<file path="src/rtl/pico_pkg.sv">
// Shared types and default parameters for the PICO receive front end.
package pico_pkg;
    typedef enum logic [1:0] {IDLE, ADDR, DATA} pico_state_t;

    localparam int DEF_DATA_W      = 8;
    localparam int DEF_ADDR_W      = 8;
    localparam int DEF_TIMEOUT_CYC = 7;
    localparam int DEF_SYNC_STAGES = 2;
    localparam int DEF_AUTO_INC    = 1;
endpackage

</file>
<file path="src/rtl/sclk_edge_sync.sv">
// Synchronises sclk and serial_in into iclk and flags sclk rising edges.
// sclk_rise and sdata are both registered so they line up cycle for cycle.
module sclk_edge_sync
    import pico_pkg::*;
#(
    parameter int SYNC_STAGES = DEF_SYNC_STAGES
) (
    input  logic iclk,
    input  logic rst,
    input  logic sclk,
    input  logic serial_in,
    output logic sclk_rise,
    output logic sdata
);
    logic [SYNC_STAGES-1:0] sclk_sync;
    logic [SYNC_STAGES-1:0] sdata_sync;
    logic                   sclk_d;

    always_ff @(posedge iclk) begin
        if (rst) begin
            sclk_sync  <= '0;
            sdata_sync <= '0;
            sclk_d     <= 1'b0;
            sclk_rise  <= 1'b0;
            sdata      <= 1'b0;
        end else begin
            sclk_sync  <= {sclk_sync[SYNC_STAGES-2:0], sclk};
            sdata_sync <= {sdata_sync[SYNC_STAGES-2:0], serial_in};
            sclk_d     <= sclk_sync[SYNC_STAGES-1];
            sclk_rise  <= sclk_sync[SYNC_STAGES-1] & ~sclk_d;
            sdata      <= sdata_sync[SYNC_STAGES-1];
        end
    end
endmodule

</file>
<file path="src/rtl/pico_sync_rx.sv">
// PICO receive front end: first word of a frame is the register address,
// every later word is a write strobe at an (optionally) incrementing address.
module pico_sync_rx
    import pico_pkg::*;
#(
    parameter int DATA_W      = DEF_DATA_W,
    parameter int ADDR_W      = DEF_ADDR_W,
    parameter int TIMEOUT_CYC = DEF_TIMEOUT_CYC,
    parameter int SYNC_STAGES = DEF_SYNC_STAGES,
    parameter int AUTO_INC    = DEF_AUTO_INC
) (
    input  logic              iclk,
    input  logic              rst,
    input  logic              sclk,
    input  logic              serial_in,
    output logic [DATA_W-1:0] write_data,
    output logic [ADDR_W-1:0] write_addr,
    output logic              write_en,
    output logic [ADDR_W-1:0] mux_control_signal,
    output logic              frame_active,
    output logic              frame_abort
);
    localparam int CW = $clog2(DATA_W);
    localparam int TW = $clog2(TIMEOUT_CYC + 1);

    pico_state_t       state, state_nxt;
    logic              sclk_rise, sdata;
    logic [DATA_W-2:0] shreg;
    logic [DATA_W-1:0] word;
    logic [CW-1:0]     bit_cnt;
    logic [TW-1:0]     to_cnt;
    logic [ADDR_W-1:0] addr;
    logic              last_bit, timeout;
    logic              addr_load, wr_fire, abort_fire;

    sclk_edge_sync #(.SYNC_STAGES(SYNC_STAGES)) u_sync (
        .iclk      (iclk),
        .rst       (rst),
        .sclk      (sclk),
        .serial_in (serial_in),
        .sclk_rise (sclk_rise),
        .sdata     (sdata)
    );

    assign word     = {shreg, sdata};
    assign last_bit = (bit_cnt == CW'(DATA_W - 1));
    // An edge in the same cycle as the count saturating keeps the frame alive.
    assign timeout  = (to_cnt == TW'(TIMEOUT_CYC)) && (state != IDLE) && !sclk_rise;

    always_ff @(posedge iclk) begin
        if (rst) state <= IDLE;
        else     state <= state_nxt;
    end

    always_comb begin
        state_nxt = state;
        case (state)
            IDLE: if (sclk_rise) state_nxt = ADDR;
            ADDR: begin
                if (sclk_rise && last_bit) state_nxt = DATA;
                else if (timeout)          state_nxt = IDLE;
            end
            DATA: if (timeout) state_nxt = IDLE;
            default: state_nxt = IDLE;
        endcase
    end

    always_comb begin
        frame_active = (state != IDLE);
        addr_load    = (state == ADDR) && sclk_rise && last_bit;
        wr_fire      = (state == DATA) && sclk_rise && last_bit;
        abort_fire   = timeout && (bit_cnt != '0);
    end

    assign mux_control_signal = addr;

    always_ff @(posedge iclk) begin
        if (rst) begin
            shreg       <= '0;
            bit_cnt     <= '0;
            to_cnt      <= '0;
            addr        <= '0;
            write_data  <= '0;
            write_addr  <= '0;
            write_en    <= 1'b0;
            frame_abort <= 1'b0;
        end else begin
            write_en    <= wr_fire;
            frame_abort <= abort_fire;

            if (sclk_rise) begin
                shreg   <= word[DATA_W-2:0];
                bit_cnt <= last_bit ? '0 : bit_cnt + CW'(1);
                to_cnt  <= '0;
            end else if (to_cnt != TW'(TIMEOUT_CYC)) begin
                to_cnt  <= to_cnt + TW'(1);
            end

            if (timeout) begin
                bit_cnt <= '0;
                addr    <= '0;
            end

            if (addr_load) addr <= word[ADDR_W-1:0];

            if (wr_fire) begin
                write_data <= word;
                write_addr <= addr;
                if (AUTO_INC != 0) addr <= addr + ADDR_W'(1);
            end
        end
    end
endmodule

</file>
<file path="config.mk">
export PLATFORM = ihp-sg13g2
export DESIGN_NAME = pico_sync_rx
export DESIGN_NICKNAME = d
export VERILOG_FILES = /design/src/rtl/pico_pkg.sv /design/src/rtl/sclk_edge_sync.sv /design/src/rtl/pico_sync_rx.sv
export SDC_FILE = /design/constraint.sdc
export NUM_CORES = 1
export LEC_CHECK = 0
export ABC_CLOCK_PERIOD_IN_PS = 1500
export BUFFER_PORTS_ARGS = -buffer_cell sg13g2_buf_2
export CORE_ASPECT_RATIO = 2
export CORE_UTILIZATION = 35
export CTS_BUF_LIST = sg13g2_buf_16
export DETAILED_ROUTE_END_ITERATION = 12
export GPL_TIMING_DRIVEN = 0
export SETUP_SLACK_MARGIN = 0.4
export SLEW_MARGIN = 20
export SYNTH_ARGS = -nofsm -noshare
export SYNTH_HDL_FRONTEND = slang
export SYNTH_SLANG_ARGS = --single-unit
</file>
<file path="constraint.sdc">
create_clock -name iclk -period 1.5 [get_ports iclk]
set_clock_uncertainty 0.15 [all_clocks]
set_input_delay 0.3 -clock iclk [delete_from_list [all_inputs] [get_ports iclk]]
set_output_delay 0.3 -clock iclk [all_outputs]
set_load 0.01 [all_outputs]
</file>
==> run_results.csv, run 1 <==
group,metric,value,unit
finish,fillerInstances,648,
finish,syn_to_final_growth,38.5,%
yosys,yosys_warnings,1,
place,dpl.cell_count,308,
floorplan,row_count,39,
yosys,ys_seq_elements,48,
floorplan,initial_utilization,35.6,%
finish,layout.core_utilization,49.3,%
route,post-route-drc-count,0,
timing,timing.final.hold_violations,0,
route,finalWirelength,7.45,mm
clocking,cts-root-buf,"sg13g2_buf_16",
route,detail_route.wl_per_cell,22.3,um
place,buffers_added_on_ports,30,
finish,leading_cell_types_in_the_layout_fill_and_taps_excluded,"48 x sg13g2_tiehi, 43 x sg13g2_dfrbpq_1, 35 x sg13g2_nand2_1",
finish,number_of_cells_in_the_finished_layout_apart_from_fillers,334,
power_and_ir_drop,power.static_leakage,378,nW
floorplan,nWellTaps,0,
route,drt_iter0_markers,130,
global_route,grt_max_degree,9,
worst_setup_path,arrival,1070,ps
timing,pins_over_their_fanout_limit,0,
route,ant_nets,0,
outcome,status,"completed",
global_route,vias_in_the_first_global_route,1708,
floorplan,chipWidth,110,um
place,post-dp-hpwl,5.70,mm
finish,antenna-diode-count,0,
global_route,grt_antenna_before_repair,0,
finish,mostFrequentLayoutCell,"sg13g2_tiehi",
clocking,cts.sinks,48,
clocking,clock_path_buffers,2,
floorplan,design.die.area,20200,um^2
clocking,clkSlewWorstSetupHoldPaths,20,ps
route,dr.pass1.iters,4,
flow_run,cap_viol_max_count,0,
worst_setup_path,path_class,"flop to flop",
floorplan,die_h,184,um
yosys,synthesis.area,3900,um^2
timing,setup_violating_endpoint_count_in_the_final_report,0,
timing,drv_slew,0,
place,gpl.final_weighted_congestion,0.452,
floorplan,fp.coreArea,11000,um^2
timing,share_of_the_clock_period_used_by_the_worst_path_after_layout,79.0,%
worst_setup_path,worst-endpoint-required,1390,ps
yosys,synthDistinctLibCells,27,
route,drt-vias-per-instance,5.39,
timing,grt_setup_unrepaired,"yes",
clocking,cts_tree,"built",
timing,period_needed,1190,ps
worst_setup_path,worst_setup_path_end_kind,"flop",
global_route,grt.total_usage,5.39,%
clocking,tritoncts.num_buffers,9,
global_route,grt_remaining_overflow,0,
clocking,clk_latency,160,ps
timing,max_freq,0.844,GHz
yosys,syn-mean-instance-area,17.7,um^2
yosys,ys_seq_area_share,60.3,%
power_and_ir_drop,fin_total_pwr,3.11,mW
power_and_ir_drop,pwr_density_cell,575,nW/um^2
yosys,post_synth_inst_count,220,
floorplan,top_level_ports,31,
worst_setup_path,crit_fanout,8,
worst_hold_path,hold_class,"flop to flop",
power_and_ir_drop,irDropWorstVdd,0.00291,V
timing,worstMarginPinSlew,214,ps
finish,drive_gt1_share,26.3,%
timing,timing.max_slew.rel_slack,91.5,%
route,num_vias,1799,
clocking,cts_max_level,3,
finish,fin_nets,333,
timing,tns_setup,0,ps
global_route,first_pass_grt_wire_length,11.4,mm
worst_setup_path,worst_setup_path_start_kind,"flop",
[cell families (layout without fill, tap and decap cells)]
family | Yosys count | after routing | synth area share (%)
other | 1 | 48 | 0.186
buffers and inverters | 17 | 84 | 4.37
AO/OA/AOI/OAI | 47 | 47 | 11.3
flip-flops | 48 | 48 | 60.3
XOR/XNOR | 4 | 4 | 1.49
AND/OR/NAND/NOR | 103 | 103 | 22.4
[where the power goes]
part / switching [mW] / internal [mW]
clock: 0.402 / 0.885
combinational: 0.0398 / 0.0215
sequential: 0.00577 / 1.75
[final timing paths]
kind                       from          endpoint  slack (ps)  cells after the start
setup / recovery     bit_cnt[0]     write_data[4]         310                      9
hold / removal    u_sync.sclk_d  u_sync.sclk_rise          70                      1
setup reg to reg     bit_cnt[0]     write_data[4]         310                      9
hold reg to reg   u_sync.sclk_d  u_sync.sclk_rise          70                      1
[flip-flops by register name, indices dropped and copies added (netlist names)]
signal and flops:
mux_control_signal 8, write_addr 8, write_data 8, shreg 7, bit_cnt 3, to_cnt 3, state 2, u_sync.sclk_sync 2
u_sync.sdata_sync 2, frame_abort 1, u_sync.sclk_d 1, u_sync.sclk_rise 1, u_sync.sdata 1, write_en 1
[what timing repair did]
| item | 4_1_cts | 5_1_grt |
|---|---|---|
| resized for setup | 30 | 26 |
| hold buffers | 0 | 0 |
| pin swaps | 3 | 18 |
| setup buffers | 6 | 4 |
| endpoints found under the setup margin | 36 | 34 |
[cells in the mapped netlist, drive strengths merged]
master   n  share of area (%)
dfrbpq  48                 60
nand2   45                8.4
a21oi   32                7.4
nor2    14                2.8
nor2b   12                2.8
buf     11                3.2
nand2b  10                2.3
o21ai    8                1.9
nor3     7                2.2
a22oi    6                1.7
inv      6                1.2
and2     3               0.70
nand3    3               0.70
nand4    3               0.84
or2      3               0.70
xnor2    2               0.74
xor2     2               0.74
a221oi   1               0.37
and4     1               0.37
nor4     1               0.28
or3      1               0.33
tiehi    1               0.19
[layer usage]
metal | vias to the layer above | GRT usage [%] | wire length [um]
Metal1 | 956 | - | -
Metal2 | 812 | 17.7 | 4920
Metal3 | 31 | 5.59 | 2360
Metal4 | 0 | 0 | 168
Metal5 | - | 0 | 0
[layout make-up]
class | instances | area (um^2) | share of cell area (%)
Sequential cell | 48 | 2360 | 43.7
Tie cell | 48 | 348 | 6.45
Multi-Input combinational cell | 154 | 1460 | 26.9
Inverter | 6 | 45.4 | 0.839
Clock inverter | 7 | 38.1 | 0.705
Buffer | 11 | 169 | 3.12
Clock buffer | 9 | 408 | 7.55
Timing Repair Buffer | 51 | 581 | 10.7
[critical path: stages, from the launching register on]
cell             delay [ps]
sg13g2_dfrbpq_2         180
sg13g2_nand4_1          110
sg13g2_buf_4            110
sg13g2_nand2b_2         110
sg13g2_buf_8             90
sg13g2_buf_16            80
sg13g2_buf_16            70
sg13g2_buf_16            70
sg13g2_nand2_2           30
sg13g2_a21oi_1           50
[through the flow]
step	worst slack (ps)	hold WS [ps]	area, um^2
floorplan	400	64.4	4250
global placement	252	68.0	4520
detailed placement	-69.0	71.3	4600
CTS	287	77.8	5230
global route	221	92.0	5410
finish	315	74.7	5410
No activity file was read; power rests on OpenSTA's default activity.
==> run 2, diff against run 1 <==
--- a/config.mk
+++ b/config.mk
@@ -5,7 +5,7 @@
 export SDC_FILE = /design/constraint.sdc
 export NUM_CORES = 1
 export LEC_CHECK = 0
-export ABC_CLOCK_PERIOD_IN_PS = 1500
+export ABC_CLOCK_PERIOD_IN_PS = 1200
 export BUFFER_PORTS_ARGS = -buffer_cell sg13g2_buf_2
 export CORE_ASPECT_RATIO = 2
 export CORE_UTILIZATION = 35
==> constraint.sdc (replaced) <==
create_clock -name iclk -period 1.2 [get_ports iclk]
set_clock_uncertainty 0.15 [all_clocks]
set_input_delay 0.24 -clock iclk [delete_from_list [all_inputs] [get_ports iclk]]
set_output_delay 0.24 -clock iclk [all_outputs]
set_load 0.01 [all_outputs]
==> run 2 against run 1 <==
  * The flow now finishes with violations (negative setup slack)
  * Register-to-register slack got worse by 330 ps
  * Maximum frequency decreased by 2.6%
  * Largest power group unchanged
  * Non-clock buffer count increased by 43
==> run_results.csv, run 2 (synthesis results as in run 1) <==
group,metric,value,unit
route,detail_route.wl_per_cell,23.2,um
route,dr.pass1.iters,4,
finish,drive_gt1_share,39.3,%
floorplan,row_count,39,
route,drt-vias-per-instance,5.18,
worst_setup_path,rr_worst_depth,9,
worst_setup_path,cell_with_the_biggest_individual_delay_on_the_critical_path,"sg13g2_dfrbpq_2",
finish,fin_nets,376,
route,drt_iter0_markers,167,
floorplan,chipWidth,110,um
finish,number_of_cells_in_the_finished_layout_apart_from_fillers,377,
timing,period_needed,1220,ps
global_route,grt_antenna_before_repair,0,
floorplan,nWellTaps,0,
route,wl_metal2,5.87,mm
worst_hold_path,min_delay_path_depth,2,
power_and_ir_drop,power.static_leakage,347,nW
finish,syn_to_final_growth,65.0,%
route,wl_metal3,2.52,mm
timing,drv_slew,0,
clocking,cts-root-buf,"sg13g2_buf_16",
route,metal4_length,352,um
worst_setup_path,crit_path_start,"u_sync.sclk_rise",
clocking,clkSlewWorstSetupHoldPaths,20,ps
finish,post_route_standard_cell_area_excluding_fillers,6440,um^2
global_route,grt_remaining_overflow,0,
worst_setup_path,worst_setup_path_start_kind,"flop",
floorplan,design.die.area,20200,um^2
clocking,clock_path_buffers,2,
power_and_ir_drop,irDropWorstVdd,0.00624,V
clocking,cts.sinks,48,
timing,pins_over_their_fanout_limit,0,
finish,leading_cell_types_in_the_layout_fill_and_taps_excluded,"48 x sg13g2_buf_1, 48 x sg13g2_tiehi, 29 x sg13g2_dfrbpq_1",
worst_hold_path,hold_path_startpoint,"serial_in",
worst_setup_path,worst_setup_path_end_kind,"flop",
worst_setup_path,path_cells,"nand4_1 -> buf_4 -> nand2b_2 -> buf_8 -> buf_16 -> buf_16 -> buf_16 -> nand2_2 -> a21oi_2",
route,ant_nets,0,
route,finalWirelength,8.74,mm
worst_setup_path,crit_path_max_incr_delay,190,ps
place,gpl.final_weighted_congestion,0.453,
place,dpl.cell_count,308,
floorplan,fp.coreArea,11000,um^2
route,num_vias,1953,
worst_setup_path,path_class,"flop to flop",
power_and_ir_drop,pwr_density_cell,610,nW/um^2
timing,final_critical_path_setup_slack,-16.2,ps
worst_setup_path,critical-path-top-cell-by-count,"sg13g2_buf_16",
global_route,vias_in_the_first_global_route,1889,
place,placed_cell_area,4720,um^2
timing,worst_case_hold_slack,78.4,ps
clocking,tritoncts.num_buffers,9,
worst_setup_path,crit_fanout,8,
timing,timing.final.hold_violations,0,
worst_hold_path,hold_class,"input port to flop",
finish,antenna-diode-count,0,
timing,timing.max_slew.rel_slack,90.4,%
worst_setup_path,worst-endpoint-required,1090,ps
flow_run,cap_viol_max_count,0,
clocking,cts_max_level,3,
route,post-route-drc-count,0,
timing,setup_violating_endpoint_count_in_the_final_report,9,
floorplan,top_level_ports,31,
floorplan,die_h,184,um
global_route,first_pass_grt_wire_length,13.3,mm
timing,grt_setup_unrepaired,"yes",
place,buffers_added_on_ports,30,
worst_setup_path,arrival,1110,ps
timing,max_freq,0.822,GHz
clocking,cts_tree,"built",
global_route,grt.total_usage,6.25,%
outcome,violations_in_the_final_reports,"negative setup slack",
place,post-dp-hpwl,5.74,mm
clocking,clk_latency,170,ps
timing,share_of_the_clock_period_used_by_the_worst_path_after_layout,101,%
outcome,status,"finished, violations left",
timing,worstMarginPinSlew,241,ps
global_route,grt_max_degree,9,
worst_setup_path,critical_path.reg2reg.startpoint,"u_sync.sclk_rise",
floorplan,initial_utilization,35.6,%
-- run 2: cell type report --
| type | count | area [um^2] |
|---|---|---|
| repair buffers | 94 | 1310 |
| multi-input cells | 154 | 1620 |
| fillers | 554 | 4530 |
| plain buffers | 11 | 283 |
| clock inverters | 7 | 38.1 |
| flip-flops and latches | 48 | 2390 |
| clock buffers | 9 | 408 |
| tie cells | 48 | 348 |
| inverters | 6 | 45.4 |
-- run 2: what timing repair did --
item,CTS,global route
gates resized for setup,87,37
hold buffers,0,0
pin swaps,25,25
setup buffers,47,6
endpoints found under the setup margin,73,70
-- run 2: per-layer routing --
| metal | track usage, % | part of all wire [%] | up-vias |
|---|---|---|---|
| Metal5 | 0 | 0 | - |
| Metal1 | - | - | 1044 |
| Metal4 | 0.169 | 4.0 | 0 |
| Metal2 | 20.8 | 67 | 864 |
| Metal3 | 6.19 | 29 | 45 |
-- run 2: worst max-delay path, delay by kind of cell (launching register included) --
family | cells | cell delay (ps)
buffers and inverters | 5 | 420
AND/OR/NAND/NOR | 3 | 280
flip-flops | 1 | 190
AO/OA/AOI/OAI | 1 | 50
-- run 2: final timing paths --
path                           to  slack (ps)
max                 write_addr[6]         -20
min          u_sync.sdata_sync[0]          80
max reg2reg         write_addr[6]         -20
min reg2reg      u_sync.sclk_rise          80
-- run 2: where the power goes --
part	internal, mW	total [mW]	switching (mW)
Combinational	0.0502	0.111	0.0603
Sequential	2.19	2.20	0.00816
Clock	1.11	1.61	0.506
Total	3.35	3.93	0.575
-- run 2: stage by stage --
stage	worst slack, ps	util (%)	TNS, ps	power [mW]
after global routing	-79.5	58.7	-545	4.02
after global placement	-28.1	42.3	-178	2.29
after detailed placement	-371	43.1	-5040	2.29
final	-16.2	58.7	-81.0	3.93
after CTS	2.23	56.0	0	3.93
after floorplan	108	-	0	2.27
==> run 3, diff against run 2 <==
--- a/config.mk
+++ b/config.mk
@@ -12,6 +12,8 @@
 export CTS_BUF_LIST = sg13g2_buf_16
 export DETAILED_ROUTE_END_ITERATION = 12
 export GPL_TIMING_DRIVEN = 0
+export PLACE_DENSITY = 0.52
+export REMOVE_ABC_BUFFERS = 1
 export SETUP_SLACK_MARGIN = 0.4
 export SLEW_MARGIN = 20
 export SYNTH_ARGS = -nofsm -noshare
==> run 3 against run 2 <==
  * Critical path depth grew 1
  * Global-route usage shrank 0.64 points
  * Sequential share of layout area grew 1.4 points
  * Count of clock-buffer cells in the layout is the same
  * Largest cell class unchanged
  * Sequential power is essentially flat
  * The flow still finishes with violations (negative setup slack)
  * Sequential cell count is the same
==> run_results.csv, run 3 (synthesis results as in run 1) <==
group,metric,value,unit
worst_setup_path,crit-reg2reg-capture,"mux_control_signal[7]",
place,dpl.cell_count,301,
timing,final_critical_path_setup_slack,-147,ps
place,post-dp-hpwl,5.07,mm
clocking,cts_tree,"built",
worst_setup_path,critical_path.reg2reg.startpoint,"u_sync.sclk_rise",
clocking,hold_buffers,0,
power_and_ir_drop,power.static_leakage,351,nW
timing,max_freq,0.742,GHz
timing,setup_violating_endpoint_count_in_the_final_report,30,
worst_setup_path,path_class,"flop to flop",
clocking,cts-root-buf,"sg13g2_buf_16",
timing,share_of_the_clock_period_used_by_the_worst_path_after_layout,112,%
clocking,tritoncts.num_buffers,9,
floorplan,design.die.area,20200,um^2
clocking,clkSlewWorstSetupHoldPaths,20,ps
outcome,status,"finished, violations left",
outcome,violations_in_the_final_reports,"negative setup slack",
clocking,clock_path_buffers,2,
route,dr.pass1.iters,4,
finish,layout.core_utilization,56.3,%
timing,pins_over_their_fanout_limit,0,
finish,antenna-diode-count,0,
worst_hold_path,hold_path_startpoint,"serial_in",
power_and_ir_drop,comb_power_share,2.8,%
clocking,cts_max_level,3,
route,post-route-drc-count,0,
worst_hold_path,hold_class,"input port to flop",
finish,leading_cell_types_in_the_layout_fill_and_taps_excluded,"48 x sg13g2_tiehi, 46 x sg13g2_buf_1, 36 x sg13g2_dfrbpq_1",
finish,fin_nets,376,
floorplan,row_count,39,
worst_setup_path,path_cells,"buf_8 -> buf_16 -> nand4_1 -> buf_2 -> buf_2 -> nor2_2 -> buf_8 -> and2_1 -> o21ai_1 -> a21oi_1",
global_route,grt_max_degree,9,
floorplan,initial_utilization,35.6,%
power_and_ir_drop,pwr_density_cell,626,nW/um^2
route,ant_nets,0,
finish,number_of_cells_in_the_finished_layout_apart_from_fillers,370,
worst_setup_path,cell_with_the_biggest_individual_delay_on_the_critical_path,"sg13g2_dfrbpq_2",
finish,syn_to_final_growth,58.2,%
worst_setup_path,setup.reg_to_reg.worst_slack,-150,ps
route,drt_iter0_markers,102,
timing,grt_setup_unrepaired,"yes",
place,gpl.final_weighted_congestion,0.465,
power_and_ir_drop,part_of_the_total_power_dissipated_in_sequential_elements,56.9,%
worst_setup_path,crit_fanout,8,
worst_setup_path,arrival,1230,ps
power_and_ir_drop,intPower,3.33,mW
global_route,vias_in_the_first_global_route,1794,
timing,timing.final.hold_violations,0,
global_route,grt.total_usage,5.61,%
global_route,grt_remaining_overflow,0,
route,detail_route.wl_per_cell,21.4,um
floorplan,fp.coreArea,11000,um^2
global_route,first_pass_grt_wire_length,12.0,mm
power_and_ir_drop,fin_total_pwr,3.87,mW
worst_setup_path,rr_worst_depth,10,
timing,drv_slew,0,
power_and_ir_drop,sw_ratio,13.8,%
power_and_ir_drop,irDropWorstVdd,0.00724,V
place,dpl_worst_slack,-671,ps
worst_hold_path,min_delay_path_depth,2,
worst_setup_path,worst-endpoint-required,1090,ps
global_route,grt_antenna_before_repair,0,
power_and_ir_drop,power.net_switching,0.534,mW
power_and_ir_drop,p_clk_share,40.3,%
timing,worstMarginPinSlew,233,ps
worst_setup_path,crit_path_start,"u_sync.sclk_rise",
finish,drive_gt1_share,34.6,%
worst_setup_path,worst_setup_path_end_kind,"flop",
clocking,clk_latency,160,ps
timing,timing.max_slew.rel_slack,90.7,%
worst_hold_path,hold_worst_path_end,"u_sync.sdata_sync[0]",
floorplan,top_level_ports,31,
finish,mostFrequentLayoutCell,"sg13g2_tiehi",
floorplan,chipWidth,110,um
timing,period_needed,1350,ps
route,num_vias,1864,
clocking,cts.sinks,48,
flow_run,cap_viol_max_count,0,
floorplan,die_h,184,um
worst_setup_path,worst_setup_path_start_kind,"flop",
worst_setup_path,crit_path_max_incr_delay,190,ps
floorplan,nWellTaps,0,
route,drt-vias-per-instance,5.04,
route,finalWirelength,7.90,mm
place,buffers_added_on_ports,30,
## run 3: cell types whose count changed in the layout (fill, tap and decap cells not counted), moves of 4 or more
cell	before	now
sg13g2_dfrbpq_1	29	36
sg13g2_buf_2	20	29
sg13g2_nand2_2	28	14
sg13g2_dfrbpq_2	19	12
sg13g2_nand2_1	17	31
sg13g2_nor2_1	6	10
sg13g2_buf_8	27	20
sg13g2_nor2_2	8	4
sg13g2_inv_1	12	5
## run 3: metrics by stage
step / area [um^2] / setup TNS, ps / hold WS (ps)
2_1_floorplan: 4120 / -6860 / 64.4
3_3_place_gp: 4390 / -18990 / 71.2
3_5_place_dp: 4500 / -13390 / 76.7
4_1_cts: 5800 / -2050 / 65.8
5_1_grt: 6170 / -5440 / 63.6
6_report: 6170 / -2940 / 77.3
## run 3: metal layers
metal	routed length [um]	vias up	GRT usage (%)
Metal2	4950	798	16.8
Metal3	2740	34	6.81
Metal4	217	0	0.265
Metal1	-	1032	-
Metal5	0	-	0
## run 3: worst max path at each step
| stage | endpoint | slack, ps | cells past startpoint |
|---|---|---|---|
| after floorplan | mux_control_signal[7] | -400 | 5 |
| after global placement | mux_control_signal[7] | -940 | 5 |
| after detailed placement | mux_control_signal[7] | -670 | 8 |
| final | mux_control_signal[7] | -150 | 10 |
| after global routing | mux_control_signal[7] | -230 | 10 |
| after CTS | mux_control_signal[2] | -120 | 9 |
## run 3: final cells by class
cell class / instances / area [um^2]
clock buffers: 9 / 408
fillers: 603 / 4790
inverters: 6 / 45.4
multi-input cells: 154 / 1570
flip-flops and latches: 48 / 2370
tie cells: 48 / 348
repair buffers: 105 / 1430
## run 3: critical path: cells and delay by family (launching register included)
family          cells  cell delay (ps)
buf+inv             5              460
simple gates        3              290
flops               1              190
compound gates      2              120
## run 3: power by group through the flow
stage / sequential, mW / combinational (mW) / clock, mW
3_5_place_dp: 2.21 / 0.0638 / 0
5_1_grt: 2.20 / 0.121 / 1.63
4_1_cts: 2.20 / 0.0970 / 1.58
6_report: 2.20 / 0.109 / 1.56
3_3_place_gp: 2.22 / 0.0540 / 0
2_1_floorplan: 2.21 / 0.0349 / 0
## run 3: repair_timing
action	CTS	global route
setup buffers	44	16
resized for setup	74	48
hold endpoints to repair	0	0
endpoints found under the setup margin	75	69
pin swaps	15	27
